### config.mk
export PLATFORM = ihp-sg13g2
export DESIGN_NAME = anneal_sched
export DESIGN_NICKNAME = d
export VERILOG_FILES = /design/src/rtl/anneal_pkg.sv /design/src/rtl/sched_iter_cnt.sv /design/src/rtl/anneal_sched.sv
export SDC_FILE = /design/constraint.sdc
export NUM_CORES = 1
export LEC_CHECK = 0
export BUFFER_PORTS_ARGS = -buffer_cell sg13g2_buf_1
export CAP_MARGIN = 20
export CORE_MARGIN = 22
export CORE_UTILIZATION = 50
export CTS_CLUSTER_DIAMETER = 80
export DETAILED_ROUTE_END_ITERATION = 10
export HOLD_SLACK_MARGIN = 0.03
export PLACE_DENSITY = 0.85
export SLEW_MARGIN = 20
export SYNTH_ARGS = -nofsm -noshare
export SYNTH_HDL_FRONTEND = slang
export SYNTH_SLANG_ARGS = --single-unit
### constraint.sdc
create_clock -name clk -period 1.2 [get_ports clk]
set_input_delay 0.06 -clock clk [delete_from_list [all_inputs] [get_ports clk]]
set_output_delay 0.06 -clock clk [all_outputs]
set_load 0.03 [all_outputs]
### src/rtl/anneal_pkg.sv
// anneal_pkg: shared phase width, phase type and terminal phase for the schedule and the run controller
package anneal_pkg;
    localparam int STEP_W = 4;
    typedef logic [STEP_W-1:0] step_t;
    localparam step_t LAST_STEP = 4'd10;
endpackage

### src/rtl/sched_iter_cnt.sv
// sched_iter_cnt: iteration counter 0..CYCLES_PER_STEP-1 that advances while en && !freeze.
// Ports: clk, rst_sys (sync, active-high), en, freeze; at_zero (iter==0, ANNEAL_RUNTIME_CFG_EN only);
// wrap (combinational, high on the enabled cycle whose edge returns iter to 0).
module sched_iter_cnt #(
    parameter int CYCLES_PER_STEP = 100
) (
    input  logic clk,
    input  logic rst_sys,
    input  logic en,
    input  logic freeze,
`ifdef ANNEAL_RUNTIME_CFG_EN
    output logic at_zero,
`endif
    output logic wrap
);
    localparam int CW = CYCLES_PER_STEP > 1 ? $clog2(CYCLES_PER_STEP) : 1;
    localparam logic [CW-1:0] LAST = CW'(CYCLES_PER_STEP - 1);
    logic [CW-1:0] iter;
    logic run;
    assign run  = en && !freeze;
    assign wrap = run && iter == LAST;
`ifdef ANNEAL_RUNTIME_CFG_EN
    assign at_zero = iter == '0;
`endif
    always_ff @(posedge clk) begin
        if (rst_sys)
            iter <= '0;
        else if (run)
            iter <= wrap ? '0 : iter + 1'b1;
    end
endmodule

### src/rtl/anneal_sched.sv
// anneal_sched: annealing schedule generator stepping phase 0..10 with per-phase i0 (noise) and q (coupling).
// Ports: clk, rst_sys (sync, active-high), comp_enable (advance while high);
// state_signal (phase), i0, q, step_tick (pulse with each new phase), sched_done (phase == LAST_STEP).
// Macro ANNEAL_RUNTIME_CFG_EN adds cfg_i0_init, cfg_i0_dec, cfg_q_inc, latched while idle at phase 0 / iter 0.
module anneal_sched
    import anneal_pkg::*;
#(
    parameter int              CYCLES_PER_STEP = 100,
    parameter int              I0_W            = 8,
    parameter int              Q_W             = 8,
    parameter logic [I0_W-1:0] I0_INIT         = 8'd200,
    parameter logic [I0_W-1:0] I0_DEC          = 8'd20,
    parameter logic [Q_W-1:0]  Q_INIT          = 8'd0,
    parameter logic [Q_W-1:0]  Q_INC           = 8'd3
) (
    input  logic            clk,
    input  logic            rst_sys,
    input  logic            comp_enable,
`ifdef ANNEAL_RUNTIME_CFG_EN
    input  logic [I0_W-1:0] cfg_i0_init,
    input  logic [I0_W-1:0] cfg_i0_dec,
    input  logic [Q_W-1:0]  cfg_q_inc,
`endif
    output step_t           state_signal,
    output logic [I0_W-1:0] i0,
    output logic [Q_W-1:0]  q,
    output logic            step_tick,
    output logic            sched_done
);
    logic            adv;
    logic            freeze;
    logic [I0_W-1:0] i0_dec_v;
    logic [Q_W-1:0]  q_inc_v;
    logic [I0_W-1:0] i0_nxt;
    logic [Q_W:0]    q_sum;
    logic [Q_W-1:0]  q_nxt;

    assign freeze     = state_signal == LAST_STEP;
    assign sched_done = freeze;

`ifdef ANNEAL_RUNTIME_CFG_EN
    logic            at_zero;
    logic            cfg_load;
    logic [I0_W-1:0] i0_dec_r;
    logic [Q_W-1:0]  q_inc_r;
    // Only an idle schedule sitting at its very start may be reconfigured.
    assign cfg_load = !comp_enable && state_signal == '0 && at_zero;
    assign i0_dec_v = i0_dec_r;
    assign q_inc_v  = q_inc_r;
    always_ff @(posedge clk) begin
        if (rst_sys) begin
            i0_dec_r <= I0_DEC;
            q_inc_r  <= Q_INC;
        end else if (cfg_load) begin
            i0_dec_r <= cfg_i0_dec;
            q_inc_r  <= cfg_q_inc;
        end
    end
`else
    assign i0_dec_v = I0_DEC;
    assign q_inc_v  = Q_INC;
`endif

    sched_iter_cnt #(.CYCLES_PER_STEP(CYCLES_PER_STEP)) u_cnt (
        .clk    (clk),
        .rst_sys(rst_sys),
        .en     (comp_enable),
        .freeze (freeze),
`ifdef ANNEAL_RUNTIME_CFG_EN
        .at_zero(at_zero),
`endif
        .wrap   (adv)
    );

    // One extra bit on both sides keeps the floor/ceiling checks free of wrap-around.
    always_comb begin
        i0_nxt = ({1'b0, i0} >= {1'b0, i0_dec_v}) ? i0 - i0_dec_v : '0;
        q_sum  = {1'b0, q} + {1'b0, q_inc_v};
        q_nxt  = q_sum[Q_W] ? '1 : q_sum[Q_W-1:0];
    end

    always_ff @(posedge clk) begin
        if (rst_sys) begin
            state_signal <= '0;
            i0           <= I0_INIT;
            q            <= Q_INIT;
            step_tick    <= 1'b0;
        end else begin
            step_tick <= adv;
            if (adv) begin
                state_signal <= state_signal + 1'b1;
                i0           <= i0_nxt;
                q            <= q_nxt;
            end
`ifdef ANNEAL_RUNTIME_CFG_EN
            else if (cfg_load)
                i0 <= cfg_i0_init;
`endif
        end
    end
endmodule

== Word-level counts from Yosys, hierarchy flattened ==
Index checks and enable logic that the tools add are counted.

* Register bits: 28
* Bits in read-only memories: 0
* Latch bits: 0
* Memory bits (writable): 0
* Output and inout port bits: 22
* Logic and storage cells: 18
* Input port bits: 3
* Memories: 0

* $lt $le $gt $ge: 1
* Reduce and logical (&&, ||, !) cells: 3
* Shifts and indexed selects: 0
* Bitwise logic cells: 0
* Divide/modulo/power cells: 0
* Muxes and demuxes: 3
* Eq/ne operators: 2
* Multiply operators: 0
* $add $sub $neg: 4

{| class="wikitable"
|+ Operator list
! kind !! number
|-
| $mux 8 || 2
|-
| $add 8x2->9 const B || 1
|-
| $ge 8x5->1 const B || 1
|-
| $sub 8x5->8 const B || 1
|-
| $add 7x1->7 const B || 1
|-
| $eq 7x7->1 const B || 1
|-
| $mux 7 || 1
|-
| $add 4x1->4 const B || 1
|-
| $eq 4x4->1 const B || 1
|-
| $logic_and 1x1->1 || 2
|-
| $logic_not 1->1 || 1
|}

== Depth between registers and ports, before layout ==
Gate-level depths: netlist of run 1.

* Depth in word-level cells: 5
* Mapped depth: 6
* Mapped depth without buffers: 5

== Modules after synthesis ==
From an unflattened synthesis of run 1, not the netlist that was laid out.

* Cells, all modules: 153
* Area, all modules: 2509.3 µm²

{| class="wikitable"
|+ Modules (own cells, without submodules)
! module !! area each (µm²) !! times used !! cells each !! sequential area each (µm²)
|-
| anneal_sched || 1861.6 || 1 || 115 || 930.8
|-
| sched_iter_cnt || 647.7 || 1 || 38 || 342.9
|}

== Worst setup path after synthesis of run 1 ==
OpenSTA, ideal clock, no wires.

* Path kind: register to register
* From: reg u_cnt.iter[2]
* To: reg i0[5]
* Stages on the path, launching flop included: 6
* Path buffers: 0
* Setup time: 0.125 ns
* Setup slack: 0.077 ns
* Arrival: 0.998 ns
* Path through: dfrbpq_1 nand2b_1 nor4_2 nand3_1 or3_1 a21oi_2

* Longest elaborated chain between the ends: 2

{| class="wikitable"
|+ RTL lines
! item !! line !! source
|-
| from (decl) || sched_iter_cnt.sv:18 || <nowiki>logic [CW-1:0] iter;</nowiki>
|-
| from (signal assigned) || sched_iter_cnt.sv:29 || <nowiki>iter <= wrap ? '0 : iter + 1'b1;</nowiki>
|-
| $eq 7x7->1 || sched_iter_cnt.sv:21 || <nowiki>assign wrap = run && iter == LAST;</nowiki>
|-
| $logic_and 1x1->1 || sched_iter_cnt.sv:21 ||
|-
| to (signal assigned) || anneal_sched.sv:92 || <nowiki>i0 <= i0_nxt;</nowiki>
|-
| to (decl) || anneal_sched.sv:25 || <nowiki>output logic [I0_W-1:0] i0,</nowiki>
|}

No other way between the ends.
A chain may end at the register's enable or synchronous reset.

== Worst setup path after layout of run 1 ==
* From: reg u_cnt.iter[5]
* To: reg state_signal[3]

* Longest elaborated chain between the ends: 2

{| class="wikitable"
|+ RTL lines
! item !! line !! source
|-
| $eq 7x7->1 || sched_iter_cnt.sv:21 ||
|-
| $logic_and 1x1->1 || sched_iter_cnt.sv:21 ||
|-
| to (signal assigned) || anneal_sched.sv:91 || <nowiki>state_signal <= state_signal + 1'b1;</nowiki>
|-
| to (decl) || anneal_sched.sv:24 || <nowiki>output step_t state_signal,</nowiki>
|}

No other way between the ends.

==> flow_summary.ini, run 1 <==
[yosys]
synth_comb_area_leader = simple AND/OR/NAND/NOR gates
avgSynthCellArea_um2 = 16.62
post_synth_and_or_nand_nor_area_fraction = 0.2831
netlist.area_leader.share = 0.5286
yosys.area.top_type = dfrbpq_1
synth_compound_area_frac = 0.07756
synth_xor_area_frac = 0.06627
yosysSeqAreaShare = 0.5286
synth_seq_cells = 26
netlist_instances = 145
yosysUniqueCellTypes = 29
netlist_area_mm2 = 0.002410
ys.warnings.count = 1
synthMuxAreaShare = 0
synth_area_leaders = dfrbpq_1, nor3_1, nor2_1, xor2_1, a21oi_1
synth-main-ff-cell = dfrbpq_1

[place]
hpwlAfterDp_mm = 3.375
portBuffers = 22
dp_slack_ns = 0.03307
gp_congestion = 0.4940

[cells_and_area]
drive_gt1_frac = 0.05714
nNetsFinal = 213
synthToLayoutAreaGrowth_pct = 19.35
antennaDiodeCount = 0
nFillCells = 252
final_common_cell = buf_1
final_core_util = 0.6115
layout_common_cells = buf_1, dfrbpq_1, tiehi

[outcome]
status = finished, final reports clean

[power]
leakage_nw = 122.5
ir_drop_mv = 3.835
p_total_mw = 1.460
powerDensity_mw_per_mm2 = 507.6

[route]
metal3WireLength_mm = 1.576
via_per_inst = 5.462
routedLengthmetal2_mm = 2.458
dr.pass1.iters = 4
drt_wl_total_mm = 4.206
drt_iter0_markers = 55
route.metal4.wl_um = 171
wl_per_cell_um = 20.03
route.detailed.drc = 0
route.vias.total = 1147
final_antenna_net_count = 0

[sta]
hold_violations = 0
setup_violations = 0
post-route-min-period_ns = 1.158
relSlewSlack = 0.8806
drv_fanout = 0
fin_crit_sh = 0.9652
tightest_slew_ns = 0.2993
fin_ws_ns = 0.04178
clock_skew_ns = 0.005494
drv_slew = 0
fmax_mhz = 863.4

[global_route]
antenna_found_initial = 0
grt_pass1_wl_mm = 6.732
grt_usage = 0.04792
overflow = 0
grt_start_max_net_pins = 9
grt_pass1_vias = 1140

[cts]
cts-root-buf = buf_2
cts_buffer_depth = 2
clk_pin_slew_ns = 0.07
cts_tree = done
cts_buffers = 5
insertion_delay_ns = 0.21
htreeDepth = 2
numClockSinks = 26
ctsHoldBuffers = 0

[floorplanning]
start_util = 0.5123
die-area_mm2 = 0.01286
die_x_um = 113.4
die_h_um = 113.4
rows = 18
io_pins = 25
core_mm2 = 0.004703
nWellTaps = 0

[setup_path]
cp.arrival_ns = 1.25
endpoint_kind = flop
reg2reg_to = state_signal[3]
cp-endpoint = state_signal[3]
ff2ff_setup_slack_ns = 0.04
reg2reg_depth = 7
cp_max_fo = 6
crit_start = u_cnt.iter[5]
reg2reg_from = u_cnt.iter[5]
cp-start-kind = flop
crit_required_ns = 1.29
path_class = reg -> reg

[worst_hold_path]
hold_path_class = in -> reg

[job]
maxCapViolations = 0
==> cells by family (layout without fill, tap and decap cells) <==
| group | Yosys count | after routing |
|---|---|---|
| AOI/OAI and AO/OA | 19 | 19 |
| xor gates and xnor gates | 11 | 11 |
| buffers and inverters | 12 | 51 |
| DFF | 26 | 26 |
| other | 2 | 28 |
| and+or+nand+nor | 75 | 75 |
==> power breakdown <==
| group | internal (mW) | switching [mW] | total [mW] |
|---|---|---|---|
| logic | 0.0105 | 0.0319 | 0.0424 |
| clock network | 0.0887 | 0.173 | 0.261 |
| registers | 1.15 | 0.00289 | 1.16 |
==> worst max-delay path, stage by stage (launching register included) <==
cell and delay (ns):
dfrbpq_1 0.23, nand2_1 0.08, nor4_2 0.12, buf_2 0.14, buf_1 0.12, nand4_1 0.17
xor2_1 0.13, nor2_1 0.06
==> Yosys cell counts (2+ instances only) <==
| library cell | count |
|---|---|
| nor4_1 | 2 |
| inv_1 | 6 |
| xor2_1 | 7 |
| nor3_1 | 14 |
| nor2_1 | 16 |
| nand3_1 | 6 |
| a21oi_2 | 2 |
| o21ai_1 | 5 |
| nand2_1 | 10 |
| nor2b_1 | 6 |
| xnor2_1 | 4 |
| and2_1 | 4 |
| nand4_1 | 5 |
| dfrbpq_1 | 26 |
| nand2b_1 | 4 |
| a21oi_1 | 11 |
| buf_1 | 5 |
==> sequential cells by signal (all words and copies together), names as in the netlist <==
name,count
q,8
state_signal,4
i0,6
step_tick,1
u_cnt.iter,7
==> worst min-delay path by stage <==
stage | startpoint | end | slack [ns] | depth (start not counted)
after floorplan | rst_sys | i0[2] | 0.26 | 2
after global placement | rst_sys | i0[4] | 0.26 | 2
after detailed placement | rst_sys | i0[4] | 0.28 | 2
after CTS | rst_sys | i0[4] | 0.05 | 2
after global routing | rst_sys | i0[4] | 0.05 | 2
final | rst_sys | i0[4] | 0.05 | 2
==> metrics by stage <==
step                      TNS [ns]  area, um2  hold slack [ns]  cells
final                            0       2876          0.05330    210
after global routing      -0.04430       2876          0.05160    210
after CTS                        0       2856          0.04873    208
after detailed placement         0       2800           0.2798    201
after global placement           0       2800           0.2596    201
after floorplan                  0       2598           0.2587    171
==> routing by layer <==
layer   global-route usage  vias up  share of wire
Metal2              0.1379      497           0.58
Metal4                   0        0          0.041
Metal5                   0        -              0
Metal3             0.06382       38           0.37
Metal1                   -      612              -
==> layout make-up <==
cell class / instances / area [um2] / area share
Clock buffer: 5 / 45.36 / 0.01577
Inverter: 6 / 32.66 / 0.01136
Sequential cell: 26 / 1274 / 0.4429
Multi-Input combinational cell: 105 / 1032 / 0.3590
Timing Repair Buffer: 38 / 277.6 / 0.09653
Clock inverter: 2 / 10.89 / 0.003785
Tie cell: 28 / 203.2 / 0.07066
==> timing repair <==
action                     CTS  global route
setup endpoints to repair    0            16
setup buffers                0             2
gates resized for setup      0             1
Note: power is estimated with default switching activity, not from simulation.
==> run 2, diff against run 1 <==
--- a/config.mk
+++ b/config.mk
@@ -13,6 +13,7 @@
 export DETAILED_ROUTE_END_ITERATION = 10
 export HOLD_SLACK_MARGIN = 0.03
 export PLACE_DENSITY = 0.85
+export REMOVE_ABC_BUFFERS = 1
 export SLEW_MARGIN = 20
 export SYNTH_ARGS = -nofsm -noshare
 export SYNTH_HDL_FRONTEND = slang
==> run 2 against run 1 <==
Compared with the run above: design area grew 1.8%; register-to-register slack hardly changed; clock power about the same; clock skew is 0.0045 ns higher; global-route usage hardly changed; critical path type unchanged.
==> flow_summary.ini, run 2 (synthesis gave the netlist of run 1 again) <==
[cts]
cts_tree = done
cts_buffer_depth = 2
numClockSinks = 26
clk_pin_slew_ns = 0.07
cts_buffers = 5
insertion_delay_ns = 0.21
htreeDepth = 2
cts-root-buf = buf_2

[sta]
fin_crit_sh = 0.9545
relSlewSlack = 0.8876
setup_violations = 0
drv_fanout = 0
fin_worst_hold_slack_ns = 0.1737
drv_slew = 0
final.setup.tns_ns = 0
post-route-min-period_ns = 1.145
tightest_slew_ns = 0.2819
fmax_mhz = 873.1
clock_skew_ns = 0.009989
hold_violations = 0

[power]
ir_drop_mv = 4.600
p_total_mw = 1.466
leakage_nw = 121.3
powerDensity_mw_per_mm2 = 500.8

[cells_and_area]
layout_common_cells = buf_1, tiehi, dfrbpq_1
largest_reg_flops = 8
synthToLayoutAreaGrowth_pct = 21.46
final_cells = 215
reg.largest.list = q x8, u_cnt.iter x7, i0 x6
nFillCells = 251
nNetsFinal = 218
final_common_cell = buf_1
antennaDiodeCount = 0
drive_gt1_frac = 0.06977
top_register = q

[setup_path]
path_class = reg -> reg
crit_required_ns = 1.29
cp_slowest_cell = dfrbpq_1
cp-start-kind = flop
cpMostUsedCell = buf_1
cpPeakStageDelay_ns = 0.21
cp.arrival_ns = 1.23
path_cells = nand2b_1 > nor4_2 > buf_1 > nand4_1 > buf_1 > nor2_1 > nor3_1
endpoint_kind = flop
cp_max_fo = 5

[floorplanning]
rows = 18
die-area_mm2 = 0.01286
core_mm2 = 0.004703
nWellTaps = 0
die_h_um = 113.4
die_x_um = 113.4
start_util = 0.5123
io_pins = 25

[route]
route.metal4.wl_um = 179
drt_wl_total_mm = 4.286
routedLengthmetal2_mm = 2.407
metal3WireLength_mm = 1.699
drt_iter0_markers = 77
dr.pass1.iters = 4
final_antenna_net_count = 0
route.vias.total = 1132
route.detailed.drc = 0
wl_per_cell_um = 19.93
via_per_inst = 5.265

[job]
maxCapViolations = 0

[place]
hpwlAfterDp_mm = 3.335
gp_congestion = 0.5117
portBuffers = 22
place_inst = 200

[outcome]
status = finished, final reports clean

[global_route]
grt_pass1_vias = 1119
grt_pass1_wl_mm = 6.588
grt_usage = 0.04742
antenna_found_initial = 0
grt_start_max_net_pins = 9
overflow = 0

[worst_hold_path]
hold_path_class = in -> reg
run 2: cell count changes in the layout (fill, tap and decap cells not counted):
cell	before	now
dlygate4sd3_1	0	1
dfrbpq_1	26	25
buf_1	37	39
dfrbpq_2	0	1
buf_2	6	8
run 2: where the power goes:
group / switching, mW / internal, mW / total (mW)
registers: 0.00333 / 1.15 / 1.16
logic: 0.0334 / 0.0139 / 0.0473
clock network: 0.173 / 0.0889 / 0.262
run 2: layout make-up:
class,count,area [um2],area share
sequential,26,1276,0.4358
multi-input combinational,105,1032,0.3528
timing repair buffer,43,326.6,0.1116
tie,28,203.2,0.06944
clock buffer,5,45.36,0.01550
inverter,6,32.66,0.01116
clock inverter,2,10.89,0.003720
run 2: timing repair:
| action | in CTS | in global routing |
|---|---|---|
| setup endpoints to repair | 0 | 14 |
| hold buffers | 1 | 0 |
| resized for setup | 0 | 4 |
| setup buffers | 0 | 7 |
| endpoints found under the hold margin | 2 | 0 |
run 2: metal layers:
metal / vias up / track usage / share of wire
Metal2: 482 / 0.1229 / 0.56
Metal4: 0 / 0 / 0.042
Metal5: - / 0 / 0
Metal3: 30 / 0.07327 / 0.40
Metal1: 620 / - / -
run 2: path summary, 6_finish.rpt:
check	endpoint	start	depth (start not counted)	slack, ns
min reg2reg	q[2]	q[2]	2	0.31
max	q[5]	u_cnt.iter[2]	7	0.05
min	u_cnt.iter[0]	comp_enable	5	0.17
max reg2reg	q[5]	u_cnt.iter[2]	7	0.05
run 2: critical path: cells and delay by family (launching register included):
family | cells | cell delay, ns
buf+inv | 2 | 0.24
flops | 1 | 0.21
simple gates | 5 | 0.57
run 2: through the flow:
step           setup slack [ns]    util  area (um2)
2_1_floorplan           0.07820       -        2538
3_3_place_gp             0.1132  0.5941        2794
3_5_place_dp            0.05373  0.5941        2794
4_1_cts                 0.02659  0.6096        2867
5_1_grt                -0.02767  0.6223        2927
6_report                0.05465  0.6223        2927
==> run 3, diff against run 2 <==
--- a/config.mk
+++ b/config.mk
@@ -7,6 +7,7 @@
 export LEC_CHECK = 0
 export BUFFER_PORTS_ARGS = -buffer_cell sg13g2_buf_1
 export CAP_MARGIN = 20
+export CORE_ASPECT_RATIO = 0.8
 export CORE_MARGIN = 22
 export CORE_UTILIZATION = 50
 export CTS_CLUSTER_DIAMETER = 80
==> run 3 against run 2 <==
Compared with the run above: clock skew down 0.0054 ns; via count shrank 1.5%; non-clock buffer count shrank 5; sequential power hardly changed; die area is 0.30% higher; maximum frequency up 3.3%; sequential share of layout area grew 0.20 points; final cell count down 2.3%; count of clock-buffer cells in the layout unchanged; critical path type unchanged; largest cell class unchanged.
==> flow_summary.ini, run 3 (synthesis gave the netlist of run 1 again) <==
[route]
route.metal4.wl_um = 66
drt_wl_total_mm = 4.443
wl_per_cell_um = 21.16
routedLengthmetal2_mm = 2.572
dr.pass1.iters = 4
drt_iter0_markers = 60
route.detailed.drc = 0
final_antenna_net_count = 0
metal3WireLength_mm = 1.804
via_per_inst = 5.310
route.vias.total = 1115

[cells_and_area]
final_cells = 210
top_register = q
reg.largest.list = q x8, u_cnt.iter x7, i0 x6
antennaDiodeCount = 0
drive_gt1_frac = 0.08095
layout_common_cells = buf_1, tiehi, dfrbpq_1
final_common_cell = buf_1
largest_reg_flops = 8
nNetsFinal = 213
synthToLayoutAreaGrowth_pct = 21.08
stdcell_area_mm2 = 0.002918
final_core_util = 0.6242

[worst_hold_path]
whs_path_depth = 2
worstHoldStart = rst_sys
hold_path_class = in -> reg
hold_end = q[3]

[cts]
insertion_delay_ns = 0.19
cts_tree = done
cts_buffer_depth = 2
cts-root-buf = buf_4
numClockSinks = 26
htreeDepth = 2
clk_pin_slew_ns = 0.05
ctsHoldBuffers = 0
cts_buffers = 5

[setup_path]
reg2reg_from = state_signal[1]
reg2reg_to = state_signal[3]
cp-start-kind = flop
cp_max_fo = 6
endpoint_kind = flop
reg2reg_depth = 6
crit_required_ns = 1.27
ff2ff_setup_slack_ns = 0.09
path_class = reg -> reg
cp.arrival_ns = 1.18

[power]
p_int_mw = 1.331
power_switching_mw = 0.2215
ir_drop_mv = 4.165
p_total_mw = 1.553
leakage_nw = 119.2
pwr-share-clk = 0.222
comb_power_share = 0.027
powerDensity_mw_per_mm2 = 532.2
netSwitchingFraction = 0.1426
seqPwrFrac = 0.751

[global_route]
overflow = 0
grt_pass1_wl_mm = 7.351
grt_start_max_net_pins = 9
grt_usage = 0.05203
antenna_found_initial = 0
grt_pass1_vias = 1175

[sta]
clock_skew_ns = 0.004575
relSlewSlack = 0.8859
setup_violations = 0
fin_crit_sh = 0.9244
hold_violations = 0
rsz0062_at_grt = true
post-route-min-period_ns = 1.109
drv_slew = 0
tightest_slew_ns = 0.2860
fin_ws_ns = 0.09077
fin_worst_hold_slack_ns = 0.08783
drv_fanout = 0
final.setup.tns_ns = 0
fmax_mhz = 901.5

[outcome]
status = finished, final reports clean

[place]
place_inst = 200
dp_slack_ns = -0.03122
dpl_cell_area_mm2 = 0.002792
portBuffers = 22
hpwlAfterDp_mm = 3.593
gp_congestion = 0.5030

[job]
maxCapViolations = 0

[floorplanning]
rows = 16
die_x_um = 121.6
nWellTaps = 0
io_pins = 25
die-area_mm2 = 0.01290
die_h_um = 106.1
start_util = 0.5155
core_mm2 = 0.004674
run 3: cell count changes in the layout (fill, tap and decap cells not counted), sizes merged:
cell	previous run	this run
buf	47	43
dlygate4sd3	1	0
run 3: timing repair:
action / in CTS / in global routing
cloned: 0 / 0
setup buffers: 2 / 1
pin swaps: 1 / 3
gates resized for setup: 0 / 7
endpoints found under the setup margin: 5 / 13
hold endpoints to repair: 0 / 0
run 3: critical path, stage by stage, from the launching register on:
cell      delay (ns)
dfrbpq_1        0.22
nor2b_2         0.12
a21oi_2         0.15
buf_2           0.15
nand4_1         0.14
xor2_1          0.14
nor2_1          0.07
run 3: routing by layer:
metal,share of wire,up-vias,track usage
Metal2,0.58,474,0.1450
Metal4,0.015,0,0
Metal3,0.41,25,0.07261
Metal1,-,616,-
Metal5,0,-,0
run 3: area by class of cell:
| cell class | instances | area [um2] |
|---|---|---|
| fillers | 252 | 1756 |
| flip-flops and latches | 26 | 1277 |
| multi-input cells | 105 | 1032 |
| repair buffers | 38 | 288.5 |
| tie cells | 28 | 203.2 |
| clock buffers | 5 | 72.58 |
| inverters | 6 | 32.66 |
| clock inverters | 2 | 10.89 |
run 3: how the worst max path moves through the flow:
| stage | from | end | slack [ns] |
|---|---|---|---|
| floorplan | u_cnt.iter[2] | q[3] | 0.08 |
| global placement | u_cnt.iter[2] | state_signal[3] | 0.08 |
| detailed placement | u_cnt.iter[2] | state_signal[3] | -0.03 |
| CTS | u_cnt.iter[1] | state_signal[3] | 0.02 |
| global route | state_signal[1] | u_cnt.iter[6] | -0.01 |
| finish | state_signal[1] | state_signal[3] | 0.09 |
run 3: power groups by stage:
stage          combinational (mW)  clock, mW  sequential (mW)
3_5_place_dp               0.0395          0             1.18
4_1_cts                    0.0398      0.358             1.17
2_1_floorplan              0.0238          0             1.18
6_report                   0.0422      0.344             1.17
3_3_place_gp               0.0375          0             1.18
5_1_grt                    0.0487      0.389             1.17
